File: config.mk
export PLATFORM = asap7
export DESIGN_NAME = mul_div_unit
export DESIGN_NICKNAME = d
export VERILOG_FILES = /design/src/rtl/rv32_pkg.sv /design/src/rtl/md_sign_prep.sv /design/src/rtl/mul_div_unit.sv
export SDC_FILE = /design/constraint.sdc
export NUM_CORES = 1
export LEC_CHECK = 0
export BUFFER_PORTS_ARGS = -buffer_cell BUFx2_ASAP7_75t_R
export CAP_MARGIN = 10
export CORE_UTILIZATION = 53
export CORNER = BC
export CTS_CLUSTER_DIAMETER = 25
export DETAILED_ROUTE_END_ITERATION = 16
export PLACE_DENSITY = 0.74
export SETUP_SLACK_MARGIN = 10.0
export SYNTH_ARGS = -nofsm -noshare
export SYNTH_HDL_FRONTEND = slang
export SYNTH_SLANG_ARGS = --single-unit
File: constraint.sdc
# times in ps, capacitances in fF
create_clock -name clk -period 550 [get_ports clk]
set_input_delay 55 -clock clk [delete_from_list [all_inputs] [get_ports clk]]
set_output_delay 55 -clock clk [all_outputs]
set_load 0.5 [all_outputs]
File: src/rtl/rv32_pkg.sv
// Shared RV32 definitions: datapath width, M-extension funct3 encodings,
// and the multiply/divide sequencer states.
package rv32_pkg;

  localparam int XLEN  = 32;
  localparam int CNT_W = 6;

  typedef enum logic [2:0] {
    OP_MUL    = 3'b000,
    OP_MULH   = 3'b001,
    OP_MULHSU = 3'b010,
    OP_MULHU  = 3'b011,
    OP_DIV    = 3'b100,
    OP_DIVU   = 3'b101,
    OP_REM    = 3'b110,
    OP_REMU   = 3'b111
  } md_op_t;

  typedef enum logic [1:0] {
    IDLE   = 2'd0,
    CALC   = 2'd1,
    FINISH = 2'd2
  } md_state_t;

endpackage

File: src/rtl/md_sign_prep.sv
// Operand preparation for the iterative mul/div datapath: decides operand
// signedness from funct3, produces unsigned magnitudes and the sign-fix flags,
// and flags the two division special cases so they can be forced at the end.
import rv32_pkg::*;

module md_sign_prep (
  input  logic [2:0]      i_funct3,
  input  logic [XLEN-1:0] i_op_a,
  input  logic [XLEN-1:0] i_op_b,
  output logic [XLEN-1:0] o_mag_a,
  output logic [XLEN-1:0] o_mag_b,
  output logic            o_neg_res,
  output logic            o_neg_rem,
  output logic            o_div_zero,
  output logic            o_overflow
);

  logic w_a_signed;
  logic w_b_signed;
  logic w_a_neg;
  logic w_b_neg;

  // Signedness per op; MUL low half is sign-agnostic so it is treated as signed.
  always_comb begin
    w_a_signed = 1'b0;
    w_b_signed = 1'b0;
    case (md_op_t'(i_funct3))
      OP_MUL, OP_MULH, OP_DIV, OP_REM: begin
        w_a_signed = 1'b1;
        w_b_signed = 1'b1;
      end
      OP_MULHSU: w_a_signed = 1'b1;
      default: begin
        w_a_signed = 1'b0;
        w_b_signed = 1'b0;
      end
    endcase
  end

  assign w_a_neg = w_a_signed & i_op_a[XLEN-1];
  assign w_b_neg = w_b_signed & i_op_b[XLEN-1];

  // |0x8000_0000| stays 0x8000_0000, which is exact as an unsigned magnitude.
  assign o_mag_a    = w_a_neg ? (~i_op_a + 1'b1) : i_op_a;
  assign o_mag_b    = w_b_neg ? (~i_op_b + 1'b1) : i_op_b;
  assign o_neg_res  = w_a_neg ^ w_b_neg;
  assign o_neg_rem  = w_a_neg;
  assign o_div_zero = (i_op_b == '0);
  assign o_overflow = w_a_signed & w_b_signed & i_funct3[2] &
                      (i_op_a == {1'b1, {(XLEN-1){1'b0}}}) & (i_op_b == '1);

endmodule

File: src/rtl/mul_div_unit.sv
// Iterative RV32M multiply/divide unit. One op in flight; fixed latency of
// 33 cycles from the accept edge to the done pulse for every op.
// Handshake: start is taken only in IDLE (including the done cycle, which
// allows back-to-back issue); busy is the stall request from the accept edge
// through the done cycle; done is a one-cycle writeback strobe for result/rd_out.
import rv32_pkg::*;

module mul_div_unit (
  input  logic            clk,
  input  logic            rst,
  input  logic            start,
  input  logic            flush,
  input  logic [2:0]      funct3,
  input  logic [XLEN-1:0] op_a,
  input  logic [XLEN-1:0] op_b,
  input  logic [4:0]      rd_in,
  output logic            busy,
  output logic            done,
  output logic [XLEN-1:0] result,
  output logic [4:0]      rd_out,
  output logic [1:0]      o_dbg_state
);

  md_state_t         r_state;
  logic [CNT_W-1:0]  r_count;
  md_op_t            r_op;
  logic [XLEN-1:0]   r_op_a;
  logic [XLEN-1:0]   r_mag_b;
  logic [2*XLEN-1:0] r_prod;
  logic [XLEN-1:0]   r_quo;
  logic [XLEN-1:0]   r_rem;
  logic              r_neg_res;
  logic              r_neg_rem;
  logic              r_div_zero;
  logic              r_ovf;
  logic [4:0]        r_rd;
  logic              r_done;
  logic [XLEN-1:0]   r_result;
  logic [4:0]        r_rd_out;

  logic [XLEN-1:0]   w_mag_a;
  logic [XLEN-1:0]   w_mag_b;
  logic              w_neg_res;
  logic              w_neg_rem;
  logic              w_div_zero;
  logic              w_ovf;
  logic              w_accept;
  logic [XLEN:0]     w_sum;
  logic [XLEN:0]     w_shift;
  logic              w_ge;
  logic [XLEN-1:0]   w_sub;
  logic [2*XLEN-1:0] w_prod_fix;
  logic [XLEN-1:0]   w_quo_fix;
  logic [XLEN-1:0]   w_rem_fix;
  logic [XLEN-1:0]   w_result;

  md_sign_prep u_sign_prep (
    .i_funct3   (funct3),
    .i_op_a     (op_a),
    .i_op_b     (op_b),
    .o_mag_a    (w_mag_a),
    .o_mag_b    (w_mag_b),
    .o_neg_res  (w_neg_res),
    .o_neg_rem  (w_neg_rem),
    .o_div_zero (w_div_zero),
    .o_overflow (w_ovf)
  );

  assign w_accept = (r_state == IDLE) && start && !flush;

  // Shift-add step: add the multiplicand into the high half when the current
  // multiplier bit (product LSB) is set, then shift the whole product right.
  assign w_sum = {1'b0, r_prod[2*XLEN-1:XLEN]} + {1'b0, (r_prod[0] ? r_mag_b : '0)};

  // Restoring step: bring the next dividend bit into the 33-bit partial
  // remainder and subtract the divisor if it fits. When it fits the difference
  // is below 2^32, so a 32-bit subtraction is exact.
  assign w_shift = {r_rem, r_quo[XLEN-1]};
  assign w_ge    = (w_shift >= {1'b0, r_mag_b});
  assign w_sub   = w_shift[XLEN-1:0] - r_mag_b;

  assign w_prod_fix = r_neg_res ? (~r_prod + 1'b1) : r_prod;
  assign w_quo_fix  = r_neg_res ? (~r_quo + 1'b1) : r_quo;
  assign w_rem_fix  = r_neg_rem ? (~r_rem + 1'b1) : r_rem;

  // Final result selection with sign fix and forced division special cases.
  always_comb begin
    w_result = '0;
    case (r_op)
      OP_MUL:                        w_result = w_prod_fix[XLEN-1:0];
      OP_MULH, OP_MULHSU, OP_MULHU:  w_result = w_prod_fix[2*XLEN-1:XLEN];
      OP_DIV, OP_DIVU: begin
        if (r_div_zero)  w_result = '1;
        else if (r_ovf)  w_result = {1'b1, {(XLEN-1){1'b0}}};
        else             w_result = w_quo_fix;
      end
      default: begin
        if (r_div_zero)  w_result = r_op_a;
        else if (r_ovf)  w_result = '0;
        else             w_result = w_rem_fix;
      end
    endcase
  end

  // Sequencer: IDLE -> CALC (32 iterations) -> FINISH -> IDLE; flush aborts.
  always_ff @(posedge clk or negedge rst) begin
    if (!rst) begin
      r_state  <= IDLE;
      r_count  <= '0;
      r_done   <= 1'b0;
      r_result <= '0;
      r_rd_out <= '0;
    end else begin
      r_done <= 1'b0;
      if (flush) begin
        r_state <= IDLE;
      end else begin
        case (r_state)
          IDLE: begin
            if (start) begin
              r_count <= '0;
              r_state <= CALC;
            end
          end
          CALC: begin
            r_count <= r_count + 1'b1;
            if (r_count == CNT_W'(XLEN-1)) r_state <= FINISH;
          end
          FINISH: begin
            r_result <= w_result;
            r_rd_out <= r_rd;
            r_done   <= 1'b1;
            r_state  <= IDLE;
          end
          default: r_state <= IDLE;
        endcase
      end
    end
  end

  // Datapath: capture operands and flags at accept, iterate both engines in CALC.
  always_ff @(posedge clk or negedge rst) begin
    if (!rst) begin
      r_op       <= OP_MUL;
      r_op_a     <= '0;
      r_mag_b    <= '0;
      r_prod     <= '0;
      r_quo      <= '0;
      r_rem      <= '0;
      r_neg_res  <= 1'b0;
      r_neg_rem  <= 1'b0;
      r_div_zero <= 1'b0;
      r_ovf      <= 1'b0;
      r_rd       <= '0;
    end else if (w_accept) begin
      r_op       <= md_op_t'(funct3);
      r_op_a     <= op_a;
      r_mag_b    <= w_mag_b;
      r_prod     <= {{XLEN{1'b0}}, w_mag_a};
      r_quo      <= w_mag_a;
      r_rem      <= '0;
      r_neg_res  <= w_neg_res;
      r_neg_rem  <= w_neg_rem;
      r_div_zero <= w_div_zero;
      r_ovf      <= w_ovf;
      r_rd       <= rd_in;
    end else if (r_state == CALC) begin
      r_prod <= {w_sum, r_prod[XLEN-1:1]};
      r_quo  <= {r_quo[XLEN-2:0], w_ge};
      r_rem  <= w_ge ? w_sub : w_shift[XLEN-1:0];
    end
  end

  assign busy        = (r_state != IDLE) || r_done;
  assign done        = r_done;
  assign result      = r_result;
  assign rd_out      = r_rd_out;
  assign o_dbg_state = r_state;

endmodule

# Word level (Yosys, flattened, before mapping)
# Cells that the tools add are included.
[word_totals]
out_inout_bits = 41
wordCells = 101
register_bits = 250
input_bits = 76
[classes]
bitwise = 13
n_reduce_logical = 18
order_cmp = 1
n_mux = 28
n_addsub = 8
eq_ne = 17
[op_table]
columns = ["op", "n"]
rows = [
  ["$mux W32", 14],
  ["$mux W64", 3],
  ["$add A32 B1 Y32 const B", 4],
  ["$not A32 Y32", 4],
  ["$pmux W32 S3", 1],
  ["$add A64 B1 Y64 const B", 1],
  ["$eq A32 B32 Y1 const B", 2],
  ["$not A64 Y64", 1],
  ["$add A32 B32 Y33", 1],
  ["$ge A33 B32 Y1", 1],
  ["$logic_not A32 Y1", 1],
  ["$sub A32 B32 Y32", 1],
  ["$eq A3 B3 Y1 const B", 4],
  ["$pmux W6 S2", 1],
  ["$eq A3 B2 Y1 const B", 3],
  ["$add A6 B1 Y6 const B", 1],
  ["$and A1 B1 Y1", 6],
  ["$eq A3 B1 Y1 const B", 2],
  ["$eq A6 B5 Y1 const B", 1],
  ["$logic_not A3 Y1", 2],
  ["$mux W2", 3],
  ["$mux W6", 1],
  ["$ne A3 B3 Y1 const B", 2],
  ["$reduce_bool A2 Y1", 3],
  ["17 further kinds", 22],
]

# Logic depth before layout (Yosys ltp)
# Gate-level depths: netlist (run 1).
[logic_depth]
word_depth = 7
mapped_depth = 17
depth_no_buf = 12

# Hierarchy
# From an unflattened synthesis (run 1), not the netlist that was laid out.
[hier_totals]
cells_unflattened = 2499
area_unflattened_um2 = 332.307
[modules_own_cells]
columns = ["module", "cells_per_inst", "instances", "seq_area_each_um2", "area_per_inst_um2"]
rows = [
  ["mul_div_unit", 2272, 1, 94.770, 306.661],
  ["md_sign_prep", 227, 1, 0.000, 25.646],
]

# Least setup slack after synthesis (run 1)
# OpenSTA, ideal clock, no wires.
[synth_timing]
path_type = "flip-flop to flip-flop"
from = "register r_prod[0]"
to = "register r_prod[57]"
arrival_ps = 466.0
path_buffers = 6
slack_ps = 68.3
stages_incl_launch_ff = 18
required_ps = 534.3
cell_sequence = "DFFASRHQNx1 -> BUFx2 -> BUFx2 -> BUFx2 -> BUFx2 -> BUFx2 -> BUFx2 -> NOR2x1 -> FAx1 -> OA21x2 -> OA21x2 -> AOI211x1 -> OA211x2 -> OA211x2 -> OR5x1 -> NAND2x1 -> XOR2x2 -> OAI22x1"
[synth_between]
elab_chain_len = 4
[synth_rtl]
columns = ["element", "line_no", "source"]
rows = [
  ["start: declaration", "mul_div_unit.sv:29", "logic [2*XLEN-1:0] r_prod;"],
  ["start signal: assignment", "mul_div_unit.sv:159", "r_prod <= {{XLEN{1'b0}}, w_mag_a};"],
  ["start signal: assignment", "mul_div_unit.sv:168", "r_prod <= {w_sum, r_prod[XLEN-1:1]};"],
  ["$mux W32", "mul_div_unit.sv:73", "assign w_sum = {1'b0, r_prod[2*XLEN-1:XLEN]} + {1'b0, (r_prod[0] ? r_mag_b : '0)};"],
  ["$add A32 B32 Y33", "mul_div_unit.sv:73", ""],
  ["$mux W64", "mul_div_unit.sv:167", "end else if (r_state == CALC) begin"],
  ["$mux W64", "mul_div_unit.sv:155", "end else if (w_accept) begin"],
]
# No other way between the ends. The select of a mux whose other input is x is not followed.
# A chain may end at the register's enable or synchronous reset.

# Final worst setup path (run 1)
[layout_timing]
from = "register r_mag_b[10]"
to = "register r_rem[2]"
[layout_between]
elab_chain_len = 4
[layout_rtl]
columns = ["element", "line_no", "source"]
rows = [
  ["start: declaration", "mul_div_unit.sv:28", "logic [XLEN-1:0] r_mag_b;"],
  ["start signal: assignment", "mul_div_unit.sv:158", "r_mag_b <= w_mag_b;"],
  ["$ge A33 B32 Y1", "mul_div_unit.sv:79", "assign w_ge = (w_shift >= {1'b0, r_mag_b});"],
  ["$mux W32", "mul_div_unit.sv:170", "r_rem <= w_ge ? w_sub : w_shift[XLEN-1:0];"],
  ["$mux W32", "mul_div_unit.sv:167", ""],
  ["$mux W32", "mul_div_unit.sv:155", ""],
  ["end signal: assignment", "mul_div_unit.sv:170", ""],
  ["end: declaration", "mul_div_unit.sv:31", "logic [XLEN-1:0] r_rem;"],
]
# No other way between the ends. The select of a mux whose other input is x is not followed.

==> out/results.ini, run 1 <==
[clocking]
root_buffer=BUFx8_ASAP7_75t_R
tritoncts_clock_tree=done
clock_latency_ps=70
number_of_buffers_between_clock_root_and_the_deepest_sink=3
quantity_of_gates_resized_following_cts=0
cts.sinks=250
h_tree_depth=1
clkSlewWorstSetupHoldPaths_ps=18
tritoncts.num_buffers=16

[worst_setup_path]
timing.rr.end=r_rem[2]
reg2reg_depth=10
timing.critical_path.to_type=flip-flop
critical_path_peak_fanout=24
worstSetupPathType=flip-flop to flip-flop
required_ps=611
ff2ff_setup_slack_ps=110
crit_arrival_ps=501
critical_path.startpoint_type=flip-flop
r2r-start=r_mag_b[10]

[outcome]
status=finished, final reports clean

[route]
post_dr_wirelength_cell_microns=3.05
detail-route-antenna-nets=0
detailedRoute.firstPassIterationCount=4
vias=27000
drc=0
routed_wire_length_mm=9.15
via_per_inst=9.01
initialDrtViolationCount=838

[floorplan]
placementRows=92
chipHeight_microns=27.1
die-area_sq_um=735
design.portCount=117
core_area_sq_um=622
floorplan.die.width_microns=27.1
initial_core_util=0.537

[yosys]
yosys_warnings=1
synth-seq-cells=250
post-synth-top-area-cell=DFFASRHQNx1_ASAP7_75t_R
synth_cell_types=51
async_reset_ff_frac=1.00
synthesis.instances=2575
post_synth_xor_area_fraction=0.131
synth.top_cells.by_count=DFFASRHQNx1_ASAP7_75t_R (250), AO21x1_ASAP7_75t_R (227), INVx1_ASAP7_75t_R (226), XNOR2x2_ASAP7_75t_R (222), BUFx2_ASAP7_75t_R (195)
yosysMostFrequentCell=DFFASRHQNx1_ASAP7_75t_R
dominant_combinational_cell_family_by_area_after_synthesis=compound AO/OA/AOI/OAI gates
synth_simple_gate_area_share=0.222
synthAdderAreaFrac=0.0130
ys.flop_type=DFFASRHQNx1_ASAP7_75t_R
netlist_area_sq_um=334
syn-mean-instance-area_sq_um=0.130
synth_top_cell_area_share=0.284
complex_gate_fraction_of_the_synthesized_area=0.277
yosysSeqAreaShare=0.284
synth_top_cells_by_area=DFFASRHQNx1_ASAP7_75t_R (28%), XNOR2x2_ASAP7_75t_R (11%), AO21x1_ASAP7_75t_R (5.9%), AO221x1_ASAP7_75t_R (4.6%), BUFx2_ASAP7_75t_R (4.3%)

[timing]
slew_viol_final=0
setup_violations=0
finalCriticalPeriod_ps=440
tightest_slew_ps=246
rsz0062_at_grt=no
slew_headroom=0.231
clock.fmax_ghz=2.27
timing.setup.tns_ps=0
finalHoldViolCount=0
post-route-worst-setup-slack_ps=110
period_share=0.799
fin_skew_ps=8.45

[worst_hold_path]
worstHoldPathType=input port to flip-flop
min-delay-start=op_a[24]
hold_path_end=r_op_a[24]
min_delay_path_depth=2

[pwr]
peakVddDrop_uv=3470
pwr_per_cell_area_mw_per_mm2=13200
cellLeakagePower_nw=206

[grt]
grt_start_max_net_pins=72
via_count_of_the_first_global_routing_pass=22900
grt.total_usage=0.144
grt_first_pass_wirelength_mm=13.4
overflow_left_after_global_routing=0

[cells_and_area]
stdcell_count=3000
antennaDiodeCount=0
count_of_nets_after_finishing=2885
flow.area_growth_from_synthesis_pct=6.29
drive_gt1_frac=0.333

[place]
placedCellCount=2947
gp_congestion=0.644
number_of_input_and_output_port_buffers_inserted=116
detailed_place_hpwl_mm=7.06
detailedPlace.worstSlack_ps=124

[run]
cap_violations=0

what timing repair did:
item | 4_1_cts | 5_1_grt
hold buffers | 23 | 3
endpoints found under the setup margin | 0 | 0
setup buffers | 0 | 0
hold endpoints to repair | 36 | 3
critical path, cell delays in order (launching register included):
cell and delay [ps]:
DFFASRHQNx1_ASAP7_75t_R 79, XNOR2x2_ASAP7_75t_R 33, AND2x2_ASAP7_75t_R 22, AND3x1_ASAP7_75t_R 27, AND5x1_ASAP7_75t_R 31, AND4x1_ASAP7_75t_R 22, OR5x1_ASAP7_75t_R 33, NOR2x1_ASAP7_75t_R 69
BUFx3_ASAP7_75t_R 49, OR3x1_ASAP7_75t_R 29, AO32x1_ASAP7_75t_R 22
how the worst max path moves through the flow:
stage | endpoint | start | slack (ps) | cells past startpoint
final | r_rem[2] | r_mag_b[10] | 110 | 10
after global routing | r_rem[2] | r_mag_b[10] | 103 | 10
after CTS | r_rem[4] | r_mag_b[10] | 122 | 10
after detailed placement | r_rem[4] | r_mag_b[10] | 124 | 10
after global placement | r_rem[2] | r_mag_b[10] | 128 | 10
after floorplan | r_prod[57] | r_prod[0] | 68 | 17
flip-flops by register name, summed over array words and instances, names as in the netlist, 2 cells and up:
signal       flops
r_quo           32
r_prod          64
r_op_a          32
r_rem           32
o_dbg_state      2
r_op             3
r_mag_b         32
r_rd             5
rd_out           5
result          32
r_count          6
per-stage QoR:
stage / cell area [sq um] / power, mW / utilization / hold slack [ps]
floorplan: 345 / 3.73 / - / 38.0
global placement: 347 / 4.02 / 0.557 / 39.8
detailed placement: 347 / 4.05 / 0.557 / 40.1
CTS: 355 / 4.62 / 0.570 / 0.242
global route: 355 / 4.78 / 0.571 / 0.585
finish: 355 / 4.68 / 0.571 / 3.35
cell usage in the layout, fill, tap and decap left out, drive strengths merged, types with 3 or more instances in the layout:
| cell | Yosys | layout |
|---|---|---|
| OR2 | 60 | 60 |
| NOR3 | 11 | 11 |
| XNOR2 | 222 | 222 |
| OAI21 | 84 | 84 |
| OAI22 | 18 | 18 |
| TIEHI | 1 | 250 |
| AND4 | 72 | 72 |
| NAND2 | 96 | 96 |
| AOI211 | 19 | 19 |
| AO31 | 8 | 8 |
| AO21 | 228 | 228 |
| OR5 | 14 | 14 |
| AO32 | 66 | 66 |
| OA21 | 135 | 135 |
| OA211 | 43 | 43 |
| XOR2 | 51 | 51 |
| DFFASRHQN | 250 | 250 |
| OA221 | 4 | 4 |
| AO22 | 10 | 10 |
| AOI22 | 6 | 6 |
| AOI21 | 31 | 31 |
| OR4 | 27 | 27 |
| NAND3 | 6 | 6 |
| INV | 226 | 229 |
| OR3 | 111 | 111 |
| MAJ | 30 | 30 |
| AND2 | 146 | 146 |
| OA222 | 3 | 3 |
| AND3 | 115 | 115 |
| AO211 | 4 | 4 |
| AND5 | 24 | 24 |
| AO221 | 105 | 105 |
| OA31 | 8 | 8 |
| BUF | 199 | 186 |
| NOR2 | 120 | 120 |
| OA22 | 14 | 14 |
where the power goes:
group	total, mW	switching [mW]	internal [mW]
clock	0.569	0.272	0.297
combinational	2.82	1.31	1.51
sequential	1.29	0.439	0.850
total	4.68	2.03	2.65
routing by layer:
| layer | up-vias | routed length (microns) | track usage |
|---|---|---|---|
| M7 | - | 0 | 0 |
| M6 | 0 | 9 | 0 |
| M5 | 10 | 234 | 0.0259 |
| M4 | 176 | 1470 | 0.0530 |
| M3 | 2385 | 4360 | 0.285 |
| M2 | 15100 | 3080 | 0.344 |
| M1 | 9398 | - | - |
logic make-up after synthesis:
kind of cell / after synthesis
compound gates: 792
flops: 250
fa+ha+maj: 32
simple gates: 802
other cells: 1
xor+xnor: 273
buf+inv: 425
layout make-up:
class / instances / area [sq um]
Fill cell: 3255 / 267
Multi-Input combinational cell: 1899 / 215
Sequential cell: 250 / 94.8
Timing Repair Buffer: 164 / 12.7
Tie cell: 250 / 10.9
Inverter: 226 / 9.89
Clock buffer: 22 / 5.66
Tap cell: 184 / 5.37
Clock inverter: 5 / 1.01
Note: power is estimated with default switching activity, not from simulation.
==> run 2: changes to the inputs <==
ABC_AREA = 1   (was not set)
PLACE_DENSITY = 0.77   (was 0.74)
clock period = 400 ps   (was 550 ps; I/O delays follow)
==> run 2 against run 1 <==
Sequential power grew 28%. Register-to-register slack worse by 54 ps. Highest routed layer unchanged. Sequential share of layout area decreased by 3.0 points. Critical path depth grew 2. Synthesized cell count increased by 23%. Die area rose by 9.9%. Final cell count increased by 25%.
==> out/results.ini, run 2 <==
[worst_setup_path]
crit_path_max_incr_delay_ps=72  ; -8 ps
critical_path.cell_chain=XOR2x1 > NOR2x2 > INVx1 > OAI21x1 > AO21x1 > NAND2x1 > NAND2x1 > OAI21x1 > NAND2x2 > INVx3 > NOR2x1 > OAI21x1
crit_top_cell=OAI21x1_ASAP7_75t_R
reg2reg_depth=12  ; +2
ff2ff_setup_slack_ps=56  ; -54 ps
crit_arrival_ps=398  ; -103 ps
r2r-start=r_rem[15]
worst_path_dominant_cell_family=simple AND/OR/NAND/NOR gates
worstSetupPathType=flip-flop to flip-flop
critical_path.endpoint=r_rem[20]
timing.critical_path.to_type=flip-flop
worstPathBufferInverterCount=2  ; +1
timing.rr.end=r_rem[20]
critical_path_peak_fanout=29  ; +21%
cp_slowest_cell=DFFASRHQNx1_ASAP7_75t_R
critical_path.startpoint_type=flip-flop
required_ps=454  ; -157 ps
logic_depth_of_the_worst_path_buffers_included=12  ; +2
worst_setup_path_startpoint=r_rem[15]

[grt]
grt.total_usage=0.151  ; +0.00635
via_count_of_the_first_global_routing_pass=25400  ; +11%
overflow_left_after_global_routing=0  ; unchanged
grt_first_pass_wirelength_mm=15.0  ; +12%
grt_start_max_net_pins=69  ; -4.2%

[cells_and_area]
stdcell_count=3763  ; +25%
finish.utilization=0.579  ; +0.00861
top_register=r_prod
count_of_nets_after_finishing=3589  ; +24%
number_of_flip_flops_under_the_largest_register_name=64  ; unchanged
register_area_sq_um=94.8  ; unchanged
filler_cell_count=3812  ; +17%
flow.area_growth_from_synthesis_pct=8.04
antennaDiodeCount=0  ; unchanged
most_used_cells_in_the_layout_excluding_fill_and_tap_cells=INVx1_ASAP7_75t_R (424), NOR2x1_ASAP7_75t_R (411), NAND2x1_ASAP7_75t_R (366)
final_common_cell=INVx1_ASAP7_75t_R
multi_input_combinational_cell_area_sq_um=244  ; +14%
drive_gt1_frac=0.196  ; -0.136

[yosys]
synth.top_cells.by_count=INVx1_ASAP7_75t_R (425), NOR2x1_ASAP7_75t_R (413), NAND2x1_ASAP7_75t_R (366), OAI21x1_ASAP7_75t_R (327), DFFASRHQNx1_ASAP7_75t_R (250)
yosys_warnings=1  ; unchanged
netlist_area_sq_um=370  ; +11%
syn-mean-instance-area_sq_um=0.117  ; -10%
yosysSeqAreaShare=0.256  ; -0.0275
synthesis.instances=3170  ; +23%
ys.flop_type=DFFASRHQNx1_ASAP7_75t_R
synth_top_cells_by_area=DFFASRHQNx1_ASAP7_75t_R (26%), OAI21x1_ASAP7_75t_R (10%), NOR2x1_ASAP7_75t_R (9.8%), NAND2x1_ASAP7_75t_R (8.7%), AOI21x1_ASAP7_75t_R (7.2%)
synth-seq-cells=250  ; unchanged
post-synth-top-area-cell=DFFASRHQNx1_ASAP7_75t_R
async_reset_ff_frac=1.00  ; unchanged
synth_cell_types=50  ; -2.0%
yosysMostFrequentCell=INVx1_ASAP7_75t_R
synth_top_cell_area_share=0.256  ; -0.0275

[route]
routed_wire_length_mm=10.3  ; +12%
post_dr_wirelength_cell_microns=2.73  ; -10%
drc=0  ; unchanged
initialDrtViolationCount=700  ; -16%
vias=29700  ; +9.8%
detail-route-antenna-nets=0  ; unchanged
detailedRoute.firstPassIterationCount=5  ; +1
via_per_inst=7.88  ; -12%

[timing]
slew_headroom=0.238  ; +0.00684
tightest_slew_ps=244  ; -2.19 ps
finalHoldViolCount=0  ; unchanged
finalCriticalPeriod_ps=344  ; -96.0 ps
fin_skew_ps=7.62  ; -0.825 ps
timing.setup.tns_ps=0  ; unchanged
holdWs_ps=2.69  ; -0.663 ps
setup_violations=0  ; unchanged
clock.fmax_ghz=2.91  ; +28%
period_share=0.859  ; +0.0596
rsz0062_at_grt=no
slew_viol_final=0  ; unchanged

[clocking]
cts.sinks=250  ; unchanged
cts_post_setup_buffers_inserted=0  ; unchanged
cts_stage_hold_buffer_count=72  ; +210%
quantity_of_gates_resized_following_cts=0  ; unchanged
clock_latency_ps=69  ; -2 ps
tritoncts_clock_tree=done
root_buffer=BUFx8_ASAP7_75t_R
tritoncts.num_buffers=16  ; unchanged
clkSlewWorstSetupHoldPaths_ps=16  ; -2 ps
h_tree_depth=1  ; unchanged
number_of_buffers_between_clock_root_and_the_deepest_sink=3  ; unchanged

[floorplan]
initial_core_util=0.536  ; -0.000725
floorplan.die.width_microns=28.4  ; +4.8%
core_area_sq_um=690  ; +11%
chipHeight_microns=28.4  ; +4.8%
design.portCount=117  ; unchanged
die-area_sq_um=808  ; +9.9%
placementRows=97  ; +5.4%

[place]
gp_congestion=0.658  ; +2.1%
placedCellCount=3663  ; +24%
number_of_input_and_output_port_buffers_inserted=116  ; unchanged
detailed_place_hpwl_mm=8.21  ; +16%

[pwr]
pwr_per_cell_area_mw_per_mm2=18100  ; +38%
peakVddDrop_uv=6510  ; +87%
cellLeakagePower_nw=218  ; +5.6%

[worst_hold_path]
min_delay_path_depth=3  ; +1
worstHoldPathType=input port to flip-flop

[run]
cap_violations=0  ; unchanged

[outcome]
status=finished, final reports clean

[run 2: worst min-delay path by stage]
stage                     startpoint    endpoint
after floorplan                  rst        done
after global placement     result[1]   result[1]
after detailed placement   result[1]   result[1]
after CTS                   op_a[23]  r_op_a[23]
after global routing        op_a[11]  r_op_a[11]
final                       op_a[11]  r_op_a[11]
[run 2: report_power, final]
part | internal [mW] | leakage (nW) | switching [mW]
Clock | 0.412 | 6.03 | 0.365
Combinational | 1.96 | 184 | 2.86
Sequential | 1.14 | 28.0 | 0.509
Total | 3.52 | 218 | 3.73
[run 2: metrics by stage]
step | power [mW] | instance area, sq um | worst slack (ps)
final | 7.25 | 400 | 56.4
after global routing | 7.43 | 400 | 50.1
after CTS | 7.17 | 400 | 67.8
after detailed placement | 6.38 | 388 | 70.3
after global placement | 6.36 | 388 | 71.7
after floorplan | 5.82 | 381 | 130
[run 2: area by class of cell]
| type | instances | share of cell area |
|---|---|---|
| multi-input cells | 2334 | 0.611 |
| flip-flops and latches | 250 | 0.237 |
| inverters | 433 | 0.0478 |
| repair buffers | 226 | 0.0435 |
| tie cells | 250 | 0.0274 |
| well taps | 243 | 0.0177 |
| clock buffers | 22 | 0.0145 |
| clock inverters | 5 | 0.00106 |
[run 2: cells by family after synthesis]
family,after synthesis,synth area share
simple gates,1185,0.297
compound gates,1012,0.303
buf+inv,585,0.0842
flops,250,0.256
xor+xnor,132,0.0576
fa+ha+maj,5,0.00217
other cells,1,0.000118
[run 2: worst register-to-register path: cells and delay by family (launching register included)]
kind / cells / stage delay [ps]
XOR/XNOR: 1 / 32
flip-flops: 1 / 72
AO/OA/AOI/OAI: 4 / 58
AND/OR/NAND/NOR: 5 / 100
buffers and inverters: 2 / 69
[run 2: metal layers]
metal  track usage  wire, microns
M3           0.308           5010
M5          0.0216            216
M7               0              0
M6               0              6
M4          0.0448           1650
M2           0.361           3400
